### config.mk
export PLATFORM = ihp-sg13g2
export DESIGN_NAME = transmitter_flat
export DESIGN_NICKNAME = d
export VERILOG_FILES = /design/src/rtl/uart_pkg.sv /design/src/rtl/transmitter_if.sv /design/src/rtl/tx_fifo.sv /design/src/rtl/transmitter.sv /design/src/flat_wrapper.sv
export SDC_FILE = /design/constraint.sdc
export NUM_CORES = 1
export LEC_CHECK = 0
export BUFFER_PORTS_ARGS = -buffer_cell sg13g2_buf_4
export CORE_ASPECT_RATIO = 2
export CORE_UTILIZATION = 50
export CTS_CLUSTER_DIAMETER = 40
export CTS_CLUSTER_SIZE = 7
export DETAILED_ROUTE_END_ITERATION = 10
export GPL_ROUTABILITY_DRIVEN = 0
export MAX_ROUTING_LAYER = Metal4
export PLACE_DENSITY = 0.69
export SYNTH_ARGS = -nofsm -noshare
export SYNTH_HDL_FRONTEND = slang
export SYNTH_HIERARCHICAL = 1
export SYNTH_SLANG_ARGS = --single-unit
### constraint.sdc
create_clock -name CLK -period 1.8 [get_ports CLK]
set_input_delay 0.09 -clock CLK [delete_from_list [all_inputs] [get_ports CLK]]
set_output_delay 0.09 -clock CLK [all_outputs]
set_load 0.01 [all_outputs]
### src/rtl/uart_pkg.sv
// uart_pkg: shared UART framing constants and transmitter FSM encoding
package uart_pkg;
  localparam int UART_DATA_BITS = 8;
  localparam int CLKS_PER_BIT_DEFAULT = 217;
  localparam logic START_BIT = 1'b0;
  localparam logic STOP_BIT = 1'b1;
  typedef enum logic [2:0] {IDLE, START, DATA, STOP, CLEANUP} tx_state_e;
endpackage

### src/rtl/transmitter_if.sv
// transmitter_if: byte-write handshake and serial line status of the UART transmitter
interface transmitter_if;
  import uart_pkg::*;
  logic                      Tx_DV_in;
  logic [UART_DATA_BITS-1:0] Tx_Byte_in;
  logic                      Tx_Ready_out;
  logic                      Tx_Serial_out;
  logic                      Tx_Active_out;
  logic                      Tx_Done_out;
  modport master(output Tx_DV_in, Tx_Byte_in, input Tx_Ready_out, Tx_Serial_out, Tx_Active_out, Tx_Done_out);
  modport slave(input Tx_DV_in, Tx_Byte_in, output Tx_Ready_out, Tx_Serial_out, Tx_Active_out, Tx_Done_out);
endinterface

### src/rtl/tx_fifo.sv
// tx_fifo: first-word-fall-through byte FIFO with registered occupancy count
module tx_fifo #(
  parameter int DEPTH = 4,
  parameter int WIDTH = 8
) (
  input  logic             CLK,
  input  logic             RST,
  input  logic             wr_en,
  input  logic [WIDTH-1:0] wr_data,
  input  logic             rd_en,
  output logic [WIDTH-1:0] rd_data,
  output logic             full,
  output logic             empty
);
  localparam int AW = $clog2(DEPTH);
  logic [WIDTH-1:0] mem_q [DEPTH];
  logic [AW-1:0] wr_ptr_q, rd_ptr_q;
  logic [AW:0] count_q;
  logic do_wr, do_rd;
  assign full = count_q == (AW+1)'(DEPTH);
  assign empty = count_q == '0;
  // full gates the write even when a pop frees a slot this cycle
  assign do_wr = wr_en && !full;
  assign do_rd = rd_en && !empty;
  assign rd_data = mem_q[rd_ptr_q];
  always_ff @(posedge CLK or posedge RST) begin
    if (RST) begin
      wr_ptr_q <= '0;
      rd_ptr_q <= '0;
      count_q <= '0;
    end else begin
      if (do_wr) wr_ptr_q <= wr_ptr_q + 1'b1;
      if (do_rd) rd_ptr_q <= rd_ptr_q + 1'b1;
      count_q <= count_q + (AW+1)'(do_wr) - (AW+1)'(do_rd);
    end
  end
  always_ff @(posedge CLK) begin
    if (do_wr) mem_q[wr_ptr_q] <= wr_data;
  end
endmodule

### src/rtl/transmitter.sv
// transmitter: FIFO-buffered UART transmitter, 8N1, LSB first
module transmitter
  import uart_pkg::*;
#(
  parameter int CLKS_PER_BIT = CLKS_PER_BIT_DEFAULT,
  parameter int FIFO_DEPTH = 4
) (
  input logic CLK,
  input logic RST,
  transmitter_if.slave tx
);
  localparam int CW = $clog2(CLKS_PER_BIT);
  localparam int BW = $clog2(UART_DATA_BITS);
  localparam logic [CW-1:0] CNT_MAX = CW'(CLKS_PER_BIT - 1);
  localparam logic [BW-1:0] BIT_MAX = BW'(UART_DATA_BITS - 1);
  tx_state_e state_q;
  logic [CW-1:0] clk_cnt_q;
  logic [BW-1:0] bit_idx_q;
  logic [UART_DATA_BITS-1:0] shift_q, fifo_data;
  logic serial_q, active_q, done_q;
  logic fifo_full, fifo_empty, pop, cnt_end;
  assign pop = state_q == IDLE && !fifo_empty;
  assign cnt_end = clk_cnt_q == CNT_MAX;
  assign tx.Tx_Ready_out = !fifo_full;
  assign tx.Tx_Serial_out = serial_q;
  assign tx.Tx_Active_out = active_q;
  assign tx.Tx_Done_out = done_q;
  tx_fifo #(.DEPTH(FIFO_DEPTH), .WIDTH(UART_DATA_BITS)) u_fifo (
    .CLK(CLK), .RST(RST),
    .wr_en(tx.Tx_DV_in), .wr_data(tx.Tx_Byte_in),
    .rd_en(pop), .rd_data(fifo_data),
    .full(fifo_full), .empty(fifo_empty)
  );
  always_ff @(posedge CLK or posedge RST) begin
    if (RST) begin
      state_q <= IDLE;
      clk_cnt_q <= '0;
      bit_idx_q <= '0;
      shift_q <= '0;
      serial_q <= STOP_BIT;
      active_q <= 1'b0;
      done_q <= 1'b0;
    end else begin
      case (state_q)
        IDLE: begin
          done_q <= 1'b0;
          serial_q <= pop ? START_BIT : STOP_BIT;
          clk_cnt_q <= '0;
          if (pop) begin
            shift_q <= fifo_data;
            bit_idx_q <= '0;
            active_q <= 1'b1;
            state_q <= START;
          end
        end
        START: begin
          clk_cnt_q <= cnt_end ? '0 : clk_cnt_q + 1'b1;
          if (cnt_end) begin
            serial_q <= shift_q[0];
            bit_idx_q <= '0;
            state_q <= DATA;
          end
        end
        DATA: begin
          clk_cnt_q <= cnt_end ? '0 : clk_cnt_q + 1'b1;
          if (cnt_end) begin
            bit_idx_q <= bit_idx_q == BIT_MAX ? bit_idx_q : bit_idx_q + 1'b1;
            serial_q <= bit_idx_q == BIT_MAX ? STOP_BIT : shift_q[bit_idx_q + 1'b1];
            state_q <= bit_idx_q == BIT_MAX ? STOP : DATA;
          end
        end
        STOP: begin
          clk_cnt_q <= cnt_end ? '0 : clk_cnt_q + 1'b1;
          if (cnt_end) begin
            done_q <= 1'b1;
            active_q <= 1'b0;
            state_q <= CLEANUP;
          end
        end
        CLEANUP: begin
          done_q <= 1'b0;
          serial_q <= STOP_BIT;
          state_q <= IDLE;
        end
        default: state_q <= IDLE;
      endcase
    end
  end
endmodule

### src/flat_wrapper.sv
// flat-port wrapper written by rule: the top's interface ports become plain ports
module transmitter_flat import uart_pkg::*;
#(
  parameter int CLKS_PER_BIT = CLKS_PER_BIT_DEFAULT,
  parameter int FIFO_DEPTH = 4
)
  (CLK, RST, tx_Tx_DV_in, tx_Tx_Byte_in, tx_Tx_Ready_out, tx_Tx_Serial_out, tx_Tx_Active_out, tx_Tx_Done_out);
  transmitter_if tx_i ();
  input logic CLK;
  input logic RST;
  input wire logic [$bits(tx_i.Tx_DV_in)-1:0] tx_Tx_DV_in;
  input wire logic [$bits(tx_i.Tx_Byte_in)-1:0] tx_Tx_Byte_in;
  output wire logic [$bits(tx_i.Tx_Ready_out)-1:0] tx_Tx_Ready_out;
  output wire logic [$bits(tx_i.Tx_Serial_out)-1:0] tx_Tx_Serial_out;
  output wire logic [$bits(tx_i.Tx_Active_out)-1:0] tx_Tx_Active_out;
  output wire logic [$bits(tx_i.Tx_Done_out)-1:0] tx_Tx_Done_out;
  assign tx_i.Tx_DV_in = tx_Tx_DV_in;
  assign tx_i.Tx_Byte_in = tx_Tx_Byte_in;
  assign tx_Tx_Ready_out = tx_i.Tx_Ready_out;
  assign tx_Tx_Serial_out = tx_i.Tx_Serial_out;
  assign tx_Tx_Active_out = tx_i.Tx_Active_out;
  assign tx_Tx_Done_out = tx_i.Tx_Done_out;
  transmitter #(.CLKS_PER_BIT(CLKS_PER_BIT), .FIFO_DEPTH(FIFO_DEPTH)) u_core (.CLK(CLK), .RST(RST), .tx(tx_i));
endmodule
After elaboration in Yosys (flattened, before gate mapping)
Memory sizes are Yosys's and may differ from the RTL's. A register that Yosys moved wholly into a read port is not among the register bits.
Cells that the tools add are included.
- $add $sub $neg: 6
- multiply operators: 0
- divide/modulo/power cells: 0
- $lt $le $gt $ge: 1
- equality and inequality tests: 12
- shift operators: 0
- multiplexer cells: 27
- bitwise operators: 0
- reductions and logical operators: 20
- operators with widths (kind ; number):
    $mux W3 ; 8
    $pmux W8 S2 ; 1
    $pmux W3 S4 ; 1
    $mux W1 ; 11
    $eq A3 B3 Y1 const B ; 3
    $pmux W3 S3 ; 1
    $add A8 B1 Y8 const B ; 1
    $eq A8 B8 Y1 const B ; 1
    $mux W8 ; 1
    $ne A2 B1 Y1 const B ; 4
    $eq A3 B2 Y1 const B ; 2
    $logic_not A3 Y1 ; 2
    $reduce_and A3 Y1 ; 2
    $reduce_bool A2 Y1 ; 3
    $reduce_and A5 Y1 ; 1
    $add A2 B1 Y2 const B ; 2
    $lt A3 B4 Y1 const B ; 1
    $pmux W1 S2 ; 2
    $pmux W1 S4 ; 1
    $reduce_and A2 Y1 ; 2
    $reduce_and A4 Y1 ; 1
    $reduce_bool A4 Y1 ; 1
    $add A3 B1 Y3 ; 1
    $add A3 B1 Y3 const B ; 1
    9 further kinds ; 12
- register bits: 24
- latch bits: 0
- memory bits (writable): 32
- memory bits (read-only): 0
- bits of input ports: 11
- output and inout port bits: 4
- word-level logic and storage cells: 76
- memories: 1
- memory list (memory ; depth ; bits a word ; rd ports ; clocked after memory_dff ; wr ports ; RTL line ; RTL):
    u_core.u_fifo.mem_q ; 4 ; 8 ; 1 ; 1 ; 1 ; tx_fifo.sv:16 ; logic [WIDTH-1:0] mem_q [DEPTH];

Logic depth before layout (Yosys ltp)
Gate-level depths: netlist of the first run.
- depth after elaboration: 6
- gate-level depth with buffers: 9

Hierarchy
The synthesis of the first run kept the hierarchy.
- by module, submodules not included (module ; times used ; cells each ; area each (um2) ; seq. area each (um2)):
    tx_fifo ; 1 ; 124 ; 3262.3 ; 1910.6
    transmitter ; 1 ; 134 ; 2485.7 ; 1224.7

Least setup slack after synthesis of the first run
OpenSTA, ideal clock, no wires.
- path type: flip-flop to flip-flop
- from: register u_core.u_fifo.count_q[2]
- to: register u_core.u_fifo.count_q[2]
- library setup time: 0.120 ns
- arrival: 1.264 ns
- data required time: 1.680 ns
- slack: 0.416 ns
- cell stages (with the launch flop): 9
- clock period less this slack: 1.384 ns
- cell sequence: dfrbpq_1 -> nor3_1 -> nor2_1 -> and2_1 -> buf_2 -> buf_1 -> nor3_1 -> and3_1 -> nor3_1
- word-level cells in the longest chain between the ends: 5
- ends and longest elaborated chain (element ; RTL line ; RTL):
    from (decl) ; tx_fifo.sv:18 ; logic [AW:0] count_q;
    from (signal assigned) ; tx_fifo.sv:34 ; count_q <= count_q + (AW+1)'(do_wr) - (AW+1)'(do_rd);
    $logic_not A3 Y1 ; tx_fifo.sv:21 ; assign empty = count_q == '0;
    via u_core.fifo_empty ; transmitter.sv:21 ; logic fifo_full, fifo_empty, pop, cnt_end;
    $logic_not A1 Y1 ; transmitter.sv:22 ; assign pop = state_q == IDLE && !fifo_empty;
    $logic_and A1 B1 Y1 ; transmitter.sv:22 ;
    via u_core.pop ; transmitter.sv:21 ;
    $logic_and A1 B1 Y1 ; tx_fifo.sv:24 ; assign do_rd = rd_en && !empty;
    $sub A3 B1 Y3 ; tx_fifo.sv:34 ;
The timed path passes the listed nets, and every way through them passes these cells.
A chain may end at the register's enable or synchronous reset.

Worst setup path after layout of the first run
- from: register u_core.u_fifo.count_q[2]
- to: register u_core.shift_q[5], read port of u_core.u_fifo.mem_q
- word-level cells in the longest chain between the ends: 4
- ends and longest elaborated chain (element ; RTL line ; RTL):
    $logic_not A3 Y1 ; tx_fifo.sv:21 ;
    via u_core.fifo_empty ; transmitter.sv:21 ;
    $logic_not A1 Y1 ; transmitter.sv:22 ;
    $logic_and A1 B1 Y1 ; transmitter.sv:22 ;
    $reduce_and A2 Y1 (no source line) ; - ;
    to (decl) ; transmitter.sv:19 ; logic [UART_DATA_BITS-1:0] shift_q, fifo_data;
The timed path passes the listed nets, and every way through them passes these cells.

==> flow_metrics.env, run 1 <==
export IMPL_metal4_usage_pct=0.118
export IMPL_syn_instance_count=258
export IMPL_required_ps=1970
export IMPL_path_class="reg -> reg"
export IMPL_grt_ovfl_total=0
export IMPL_fmax_mhz=733
export IMPL_rsz0062_at_grt="no"
export IMPL_final_common_cell="dfrbpq_1"
export IMPL_start_kind="flop"
export IMPL_status="finished, violations left"
export IMPL_ir_drop_v=0.00785
export IMPL_grt_busiest_layer="Metal2"
export IMPL_cts_sinks=64
export IMPL_core_area_mm2=0.0111
export IMPL_start_util_pct=51.7
export IMPL_drv_fanout=1
export IMPL_wl_um=8510
export IMPL_ys_ff_latch=64
export IMPL_dieArea_mm2=0.0207
export IMPL_cts_htree_levels=4
export IMPL_fillers=539
export IMPL_hpwl_um=6390
export IMPL_num_tap_cells=0
export IMPL_leakage_nw=314
export IMPL_ant_nets=0
export IMPL_drive_gt1_share_pct=12.5
export IMPL_metal2_usage_pct=20.1
export IMPL_num_vias=2021
export IMPL_area_delta_synth_final_pct=20.7
export IMPL_antenna_found_initial=0
export IMPL_fin_skew_ps=7.88
export IMPL_fin_nets=342
export IMPL_cts_resized=0
export IMPL_viasPerCell=6.14
export IMPL_final_cells=329
export IMPL_hold_path_class="in -> reg"
export IMPL_fin_crit_ps=1360
export IMPL_grt_max_degree=17
export IMPL_rows=39
export IMPL_min_period_over_period_pct=75.8
export IMPL_fp_dieW_um=111
export IMPL_hold_viol=0
export IMPL_synth_comb_area_leader="multiplexers"
export IMPL_violations="max-fanout violations"
export IMPL_grt_pass1_vias=2171
export IMPL_track_usage_pct=9.21
export IMPL_port_buffers=14
export IMPL_path_clk_slew_ps=30
export IMPL_synth_mux_area_share_pct=19.9
export IMPL_clockRootBuffer="buf_8"
export IMPL_grt_pass1_wl_um=14200
export IMPL_timing_slew_headroom_pct=86.7
export IMPL_arrival_ps=1530
export IMPL_setup_violations_final=0
export IMPL_dp_cells=304
export IMPL_synth_xor_area_share_pct=2.53
export IMPL_synth_simple_gate_area_share_pct=12.8
export IMPL_drt_pass1_iter_count=4
export IMPL_fin_setup_tns_ps=0
export IMPL_drc_errors=0
export IMPL_metal3_usage_pct=7.91
export IMPL_critPathMaxFanout=8
export IMPL_drv_slew=0
export IMPL_yosys_warnings=5
export IMPL_wl_per_cell_um=25.9
export IMPL_critPathCaptureType="flop"
export IMPL_synth_main_ff_cell="dfrbpq_1"
export IMPL_cts_hold_buf=8
export IMPL_clk_latency_ps=290
export IMPL_pin_count=15
export IMPL_worst_pin_slew_ps=333
export IMPL_syn_area_mm2=0.00575
export IMPL_cap_violations=0
export IMPL_synth_distinct_cells=37
export IMPL_final_cell_mix="64 x dfrbpq_1, 44 x mux2_1, 32 x tiehi, 17 x nor2_1, 16 x buf_16"
export IMPL_cts_setup_buffers=0
export IMPL_synth_seq_area_share_pct=54.5
export IMPL_cts_tree="done"
export IMPL_drt_iter0_markers=197
export IMPL_regArea_mm2=0.00314
export IMPL_cts_buffers_inserted=17
export IMPL_multi_input_area_mm2=0.00230
export IMPL_cts_buffer_depth=2
export IMPL_synth_avg_cell_area_um2=22.3
export IMPL_die_height_um=187
export IMPL_antenna_cells=0
export IMPL_power_density_mw_per_mm2=779
export IMPL_synth_compound_gate_area_share_pct=4.80
[through the flow]
step / hold WS [ps] / area [µm²] / total power, mW / setup slack (ps) / utilization [%]
after detailed placement: 296 / 6060 / 3.61 / 445 / 54.5
after global placement: 293 / 6060 / 3.58 / 485 / 54.5
final: 38.9 / 6940 / 5.41 / 435 / 62.5
after floorplan: 219 / 5970 / 3.48 / 416 / -
after CTS: 26.5 / 6940 / 5.45 / 424 / 62.5
after global routing: 23.5 / 6940 / 5.63 / 310 / 62.5
[report_power, final]
group | internal [mW] | switching [mW]
Combinational | 0.493 | 0.280
Sequential | 2.60 | 0.223
Clock | 1.33 | 0.484
Total | 4.42 | 0.987
[sequential cells by signal (all words and copies together) (netlist names)]
| signal | cells |
|---|---|
| u_core/u_fifo/wr_ptr_q | 2 |
| u_core/shift_q | 8 |
| u_core/clk_cnt_q | 8 |
| u_core/bit_idx_q | 3 |
| u_core/u_fifo/rd_ptr_q | 2 |
| u_core/state_q | 3 |
| u_core/u_fifo/mem_q | 32 |
| u_core/u_fifo/count_q | 3 |
| u_core/tx.Tx_Active_out | 1 |
| u_core/tx.Tx_Serial_out | 1 |
| u_core/tx.Tx_Done_out | 1 |
[synthesized netlist by cell type (2+ instances only)]
cell type  count  share of area, %
mux2_1        44                14
nand2_1        6              0.76
a21oi_1       10               1.6
and3_1         5               1.1
inv_1         11               1.0
nor3_1         5              0.79
dfrbpq_1      64                55
nand3_1        5              0.79
or2_1          2              0.32
a221oi_1       3              0.76
o21ai_1       13               2.1
and2_1         9               1.4
nand3b_1       3              0.66
buf_16         2               1.6
xnor2_1        3              0.76
mux4_1         9               6.0
nor2b_1        5              0.79
buf_8          2              0.82
buf_1          2              0.25
nor2_1        17               2.1
nand4_1        7               1.3
xor2_1         7               1.8
nand2b_1       3              0.47
nor2_2         2              0.38
buf_2          7               1.1
[routing by layer]
metal | vias up | wire length [µm]
Metal5 | - | 0
Metal2 | 869 | 5290
Metal1 | 1101 | -
Metal3 | 51 | 2900
Metal4 | 0 | 318
[final timing paths]
check	start	end	slack, ps	depth (start not counted)
worst max-delay path	u_core/u_fifo/count_q[2]$_DFF_PP0_	u_core/shift_q[5]$_DFFE_PP0P_	440	6
worst min-delay path	tx_Tx_DV_in	u_core/u_fifo/wr_ptr_q[0]$_DFFE_PP0P_	40	4
worst max register to register	u_core/u_fifo/count_q[2]$_DFF_PP0_	u_core/shift_q[5]$_DFFE_PP0P_	440	6
min in group asynchronous	RST	u_core/state_q[2]$_DFFE_PP0P_	160	2
worst min register to register	u_core/tx.Tx_Done_out$_DFFE_PP0P_	u_core/tx.Tx_Done_out$_DFFE_PP0P_	310	2
max in group asynchronous	RST	u_core/shift_q[1]$_DFFE_PP0P_	1220	4
[worst max-delay path: stages, from the launching register on]
cell      delay [ps]
dfrbpq_1         250
nor3_1            90
nor2_1           110
and2_1           210
buf_1            160
buf_1            220
mux2_1           200
[cell type report]
type | instances | share of cell area [%]
clock buffer | 17 | 10.8
sequential | 64 | 45.2
timing repair buffer | 37 | 6.43
inverter | 12 | 1.12
multi-input combinational | 167 | 33.1
tie | 32 | 3.35
[cell families after synthesis]
kind of cell              count (synthesis)
and+or+nand+nor                          76
DFF                                      64
muxes                                    53
AOI/OAI and AO/OA                        28
buffers and inverters                    26
xor gates and xnor gates                 10
other                                     1
Power figures use the tool's default switching activity.
==> inputs of run 2 (changes only) <==
- PLACE_DENSITY: 0.69 -> 0.72
- clock period: 1.8 -> 1.2 ns (I/O delays scaled with it)
==> run 2 against run 1 <==
Against the previous run: the run still ends with max-fanout violations unresolved; sequential cell count did not move; critical path depth is 1 lower; routed wire length down 0.38%; maximum frequency rose by 24%; critical endpoint is now u_core/bit_idx_q[2]$_DFFE_PP0P_.
==> flow_metrics.env, run 2 (synthesis results as in run 1) <==
export IMPL_num_tap_cells=0
export IMPL_leakage_nw=307
export IMPL_hold_path_class="in -> reg"
export IMPL_fin_skew_ps=4.56
export IMPL_port_buffers=14
export IMPL_num_vias=2101
export IMPL_cts_tree="done"
export IMPL_rows=39
export IMPL_cts_setup_buffers=0
export IMPL_timing_slew_headroom_pct=88.6
export IMPL_final_util_pct=63.6
export IMPL_cts_buffer_depth=2
export IMPL_clk_latency_ps=290
export IMPL_top_register="u_core/u_fifo/mem_q"
export IMPL_hpwl_um=6460
export IMPL_viasPerCell=6.18
export IMPL_start_kind="flop"
export IMPL_area_delta_synth_final_pct=22.9
export IMPL_arrival_ps=1260
export IMPL_cts_sinks=64
export IMPL_fillers=534
export IMPL_wl_um=8480
export IMPL_status="finished, violations left"
export IMPL_top_regs="u_core/u_fifo/mem_q: 32 flops, u_core/clk_cnt_q: 8 flops, u_core/shift_q: 8 flops"
export IMPL_fmax_mhz=911
export IMPL_grt_pass1_vias=2167
export IMPL_required_ps=1360
export IMPL_ir_drop_v=0.00460
export IMPL_rsz0062_at_grt="no"
export IMPL_drt_pass1_iter_count=4
export IMPL_cts_htree_levels=4
export IMPL_final_cell_mix="64 x dfrbpq_1, 44 x mux2_1, 32 x tiehi, 20 x buf_1, 17 x nor2_1"
export IMPL_violations="max-fanout violations"
export IMPL_drv_slew=0
export IMPL_fin_crit_ps=1100
export IMPL_power_density_mw_per_mm2=1150
export IMPL_total_power_mw=8.14
export IMPL_antenna_found_initial=0
export IMPL_pin_count=15
export IMPL_worst_pin_slew_ps=285
export IMPL_grt_ovfl_total=0
export IMPL_critPathMaxFanout=7
export IMPL_drv_fanout=1
export IMPL_fin_nets=353
export IMPL_largest_register_ffs=32
export IMPL_grt_max_degree=17
export IMPL_min_period_over_period_pct=91.4
export IMPL_wl_per_cell_um=24.9
export IMPL_setup_violations_final=0
export IMPL_die_height_um=187
export IMPL_path_clk_slew_ps=30
export IMPL_drc_errors=0
export IMPL_critPathCaptureType="flop"
export IMPL_dieArea_mm2=0.0207
export IMPL_clockRootBuffer="buf_8"
export IMPL_final_common_cell="dfrbpq_1"
export IMPL_path_class="reg -> reg"
export IMPL_ant_nets=0
export IMPL_drive_gt1_share_pct=14.4
export IMPL_start_util_pct=51.7
export IMPL_track_usage_pct=8.89
export IMPL_fin_setup_tns_ps=0
export IMPL_antenna_cells=0
export IMPL_cts_buffers_inserted=17
export IMPL_drt_iter0_markers=92
export IMPL_hold_viol=0
export IMPL_cap_violations=0
export IMPL_grt_pass1_wl_um=13800
export IMPL_core_area_mm2=0.0111
export IMPL_fp_dieW_um=111
run 2: cell types whose count changed in the layout (fill, tap and decap cells not counted), sizes merged:
cell and delta:
buf +11
run 2: layer usage:
layer / wire length (µm) / GRT usage, %
Metal2: 5330 / 18.7
Metal3: 2950 / 8.02
Metal4: 201 / 0.260
Metal5: 0 / -
run 2: report_power, final:
| part | internal [mW] | total [mW] | switching (mW) |
|---|---|---|---|
| Sequential | 3.90 | 4.22 | 0.316 |
| Combinational | 0.759 | 1.22 | 0.457 |
| Clock | 1.99 | 2.71 | 0.721 |
run 2: stage by stage:
step,hold WS (ps),cell area [µm²],std cells,setup WS (ps)
after floorplan,189,6000,289,12.1
after global placement,265,6180,315,123
after detailed placement,266,6180,315,106
after CTS,10.3,7060,340,98.2
after global routing,21.8,7070,340,10.2
final,28.5,7070,340,103
run 2: final cells by class:
class,count,area [µm²],share of cell area (%)
flip-flops and latches,64,3140,44.4
multi-input cells,167,2320,32.8
clock buffers,17,749,10.6
repair buffers,48,553,7.83
tie cells,32,232,3.29
inverters,12,78.0,1.10
run 2: worst max-delay path, stage by stage (launching register included):
cell and delay, ps:
dfrbpq_1 210, nor2b_1 130, and4_2 270, buf_2 130, nand4_1 120, a22oi_1 100
run 2: path summary, 6_finish.rpt:
check	to	slack, ps	start	cells after the start
max	u_core/bit_idx_q[2]$_DFFE_PP0P_	100	u_core/clk_cnt_q[6]$_DFFE_PP0P_	5
max in group asynchronous	u_core/bit_idx_q[2]$_DFFE_PP0P_	810	RST	3
max reg2reg	u_core/bit_idx_q[2]$_DFFE_PP0P_	100	u_core/clk_cnt_q[6]$_DFFE_PP0P_	5
min reg2reg	u_core/u_fifo/rd_ptr_q[0]$_DFFE_PP0P_	300	u_core/u_fifo/rd_ptr_q[0]$_DFFE_PP0P_	1
min	u_core/u_fifo/wr_ptr_q[0]$_DFFE_PP0P_	30	tx_Tx_DV_in	4
min in group asynchronous	u_core/shift_q[0]$_DFFE_PP0P_	110	RST	2
run 2: what timing repair did:
| action | 4_1_cts | 5_1_grt |
|---|---|---|
| setup endpoints to repair | 0 | 5 |
| hold endpoints to repair | 32 | 0 |
| resized for setup | 0 | 2 |
| hold buffers | 8 | 0 |
==> inputs of run 3 (changes only) <==
- CORE_UTILIZATION: 50 -> 40
- PLACE_DENSITY: 0.72 -> unset
==> run 3 against run 2 <==
Against the previous run: the flow still finishes with violations (max-fanout violations); sequential share of layout area is 0.16 points lower; global-route usage is 1.5 points lower; clock power about the same; core utilization shrank 13 points; maximum frequency decreased by 0.11%; critical path depth increased by 1; die area is 18% higher; combinational power barely moved; largest cell class unchanged.
==> flow_metrics.env, run 3 (synthesis results as in run 1) <==
export IMPL_status="finished, violations left"
export IMPL_violations="max-fanout violations"
export IMPL_cts_buffers_inserted=17
export IMPL_timing_slew_headroom_pct=89.1
export IMPL_top_register="u_core/u_fifo/mem_q"
export IMPL_ir_drop_v=0.0104
export IMPL_final_cells=338
export IMPL_cp_top_family="simple AND/OR/NAND/NOR gates"
export IMPL_clockRootBuffer="buf_8"
export IMPL_antenna_found_initial=0
export IMPL_drive_gt1_share_pct=14.5
export IMPL_drc_errors=0
export IMPL_die_height_um=205
export IMPL_dieArea_mm2=0.0245
export IMPL_pin_count=15
export IMPL_largest_register_ffs=32
export IMPL_cts_htree_levels=4
export IMPL_fin_skew_ps=3.94
export IMPL_hold_path_class="in -> reg"
export IMPL_layout_setup_ws_ps=101
export IMPL_final_cell_mix="64 x dfrbpq_1, 44 x mux2_1, 32 x tiehi, 17 x nor2_1"
export IMPL_core_area_mm2=0.0141
export IMPL_fin_setup_tns_ps=0
export IMPL_drt_iter0_markers=99
export IMPL_worst_path_largest_cell_delay_ps=220
export IMPL_grt_max_degree=17
export IMPL_cts_setup_buffers=0
export IMPL_cp_buffers_inverters=2
export IMPL_fp_dieW_um=120
export IMPL_fin_nets=351
export IMPL_cap_violations=0
export IMPL_fin_crit_ps=1100
export IMPL_arrival_ps=1270
export IMPL_antenna_cells=0
export IMPL_drv_slew=0
export IMPL_wl_per_cell_um=25.3
export IMPL_setup_violations_final=0
export IMPL_viasPerCell=6.09
export IMPL_clk_latency_ps=290
export IMPL_num_vias=2059
export IMPL_path_clk_slew_ps=30
export IMPL_critPathMaxFanout=8
export IMPL_metal3_usage_pct=6.72
export IMPL_rows=44
export IMPL_cts_sinks=64
export IMPL_start_kind="flop"
export IMPL_crit_chain="nor3_2 > nor2_1 > and2_1 > buf_8 > buf_1 > mux2_1"
export IMPL_fmax_mhz=910
export IMPL_drv_fanout=1
export IMPL_track_usage_pct=7.41
export IMPL_leakage_nw=488
export IMPL_final_util_pct=50.5
export IMPL_dp_cells=313
export IMPL_power_density_mw_per_mm2=1150
export IMPL_top_regs="u_core/u_fifo/mem_q: 32 flops, u_core/clk_cnt_q: 8 flops, u_core/shift_q: 8 flops"
export IMPL_metal2_usage_pct=15.7
export IMPL_num_tap_cells=0
export IMPL_ant_nets=0
export IMPL_metal4_usage_pct=0
export IMPL_min_period_over_period_pct=91.5
export IMPL_port_buffers=14
export IMPL_dp_slack_ps=120
export IMPL_drt_pass1_iter_count=4
export IMPL_hpwl_um=6470
export IMPL_critical_path_slowest_cell="dfrbpq_1"
export IMPL_path_class="reg -> reg"
export IMPL_cts_buffer_depth=2
export IMPL_grt_ovfl_total=0
export IMPL_start_util_pct=40.9
export IMPL_wl_um=8540
export IMPL_hold_viol=0
export IMPL_rsz0062_at_grt="no"
export IMPL_grt_pass1_vias=2161
export IMPL_area_delta_synth_final_pct=23.4
export IMPL_grt_busiest_layer="Metal2"
export IMPL_worst_pin_slew_ps=272
export IMPL_required_ps=1370
export IMPL_grt_pass1_wl_um=14200
export IMPL_cts_tree="done"
export IMPL_final_common_cell="dfrbpq_1"
export IMPL_critPathCaptureType="flop"
==> run 3: worst register-to-register path, delay by kind of cell (launching register included) <==
family	cells	stage delay (ps)
and+or+nand+nor	3	350
DFF	1	220
muxes	1	170
buffers and inverters	2	240
==> run 3: layout make-up <==
type	count	area, µm²
clock buffer	17	749
sequential	64	3140
multi-input combinational	167	2310
tie	32	232
inverter	12	78.0
fill	770	6960
timing repair buffer	46	586
==> run 3: final timing paths <==
check,start,end,slack [ps],depth (start not counted)
setup / recovery,u_core/u_fifo/count_q[2]$_DFF_PP0_,u_core/shift_q[4]$_DFFE_PP0P_,100,6
hold / removal,tx_Tx_DV_in,u_core/u_fifo/wr_ptr_q[0]$_DFFE_PP0P_,20,4
setup reg to reg,u_core/u_fifo/count_q[2]$_DFF_PP0_,u_core/shift_q[4]$_DFFE_PP0P_,100,6
hold reg to reg,u_core/tx.Tx_Done_out$_DFFE_PP0P_,u_core/tx.Tx_Done_out$_DFFE_PP0P_,310,2
max in group asynchronous,RST,u_core/shift_q[7]$_DFFE_PP0P_,820,3
min in group asynchronous,RST,u_core/clk_cnt_q[7]$_DFFE_PP0P_,120,2
==> run 3: repair_timing <==
| action | CTS | global route |
|---|---|---|
| hold buffers | 8 | 0 |
| endpoints found under the setup margin | 0 | 2 |
| hold endpoints to repair | 32 | 0 |
| resized for setup | 0 | 0 |
==> run 3: power breakdown <==
group          total [mW]  switching [mW]  internal (mW)
clock network        2.72           0.733           1.99
logic                1.23           0.461          0.771
registers            4.22           0.317           3.90
==> run 3: per-stage QoR <==
step	total power, mW	hold WS (ps)	cell area, µm²
2_1_floorplan	5.23	189	6000
3_3_place_gp	5.42	265	6210
3_5_place_dp	5.47	267	6210
4_1_cts	8.24	1.48	7090
5_1_grt	8.50	2.99	7090
6_report	8.17	22.9	7090
==> run 3: layer usage <==
layer | share of wire (%) | wire (µm)
Metal3 | 34 | 2920
Metal4 | 2.0 | 169
Metal5 | 0 | 0
Metal2 | 64 | 5440
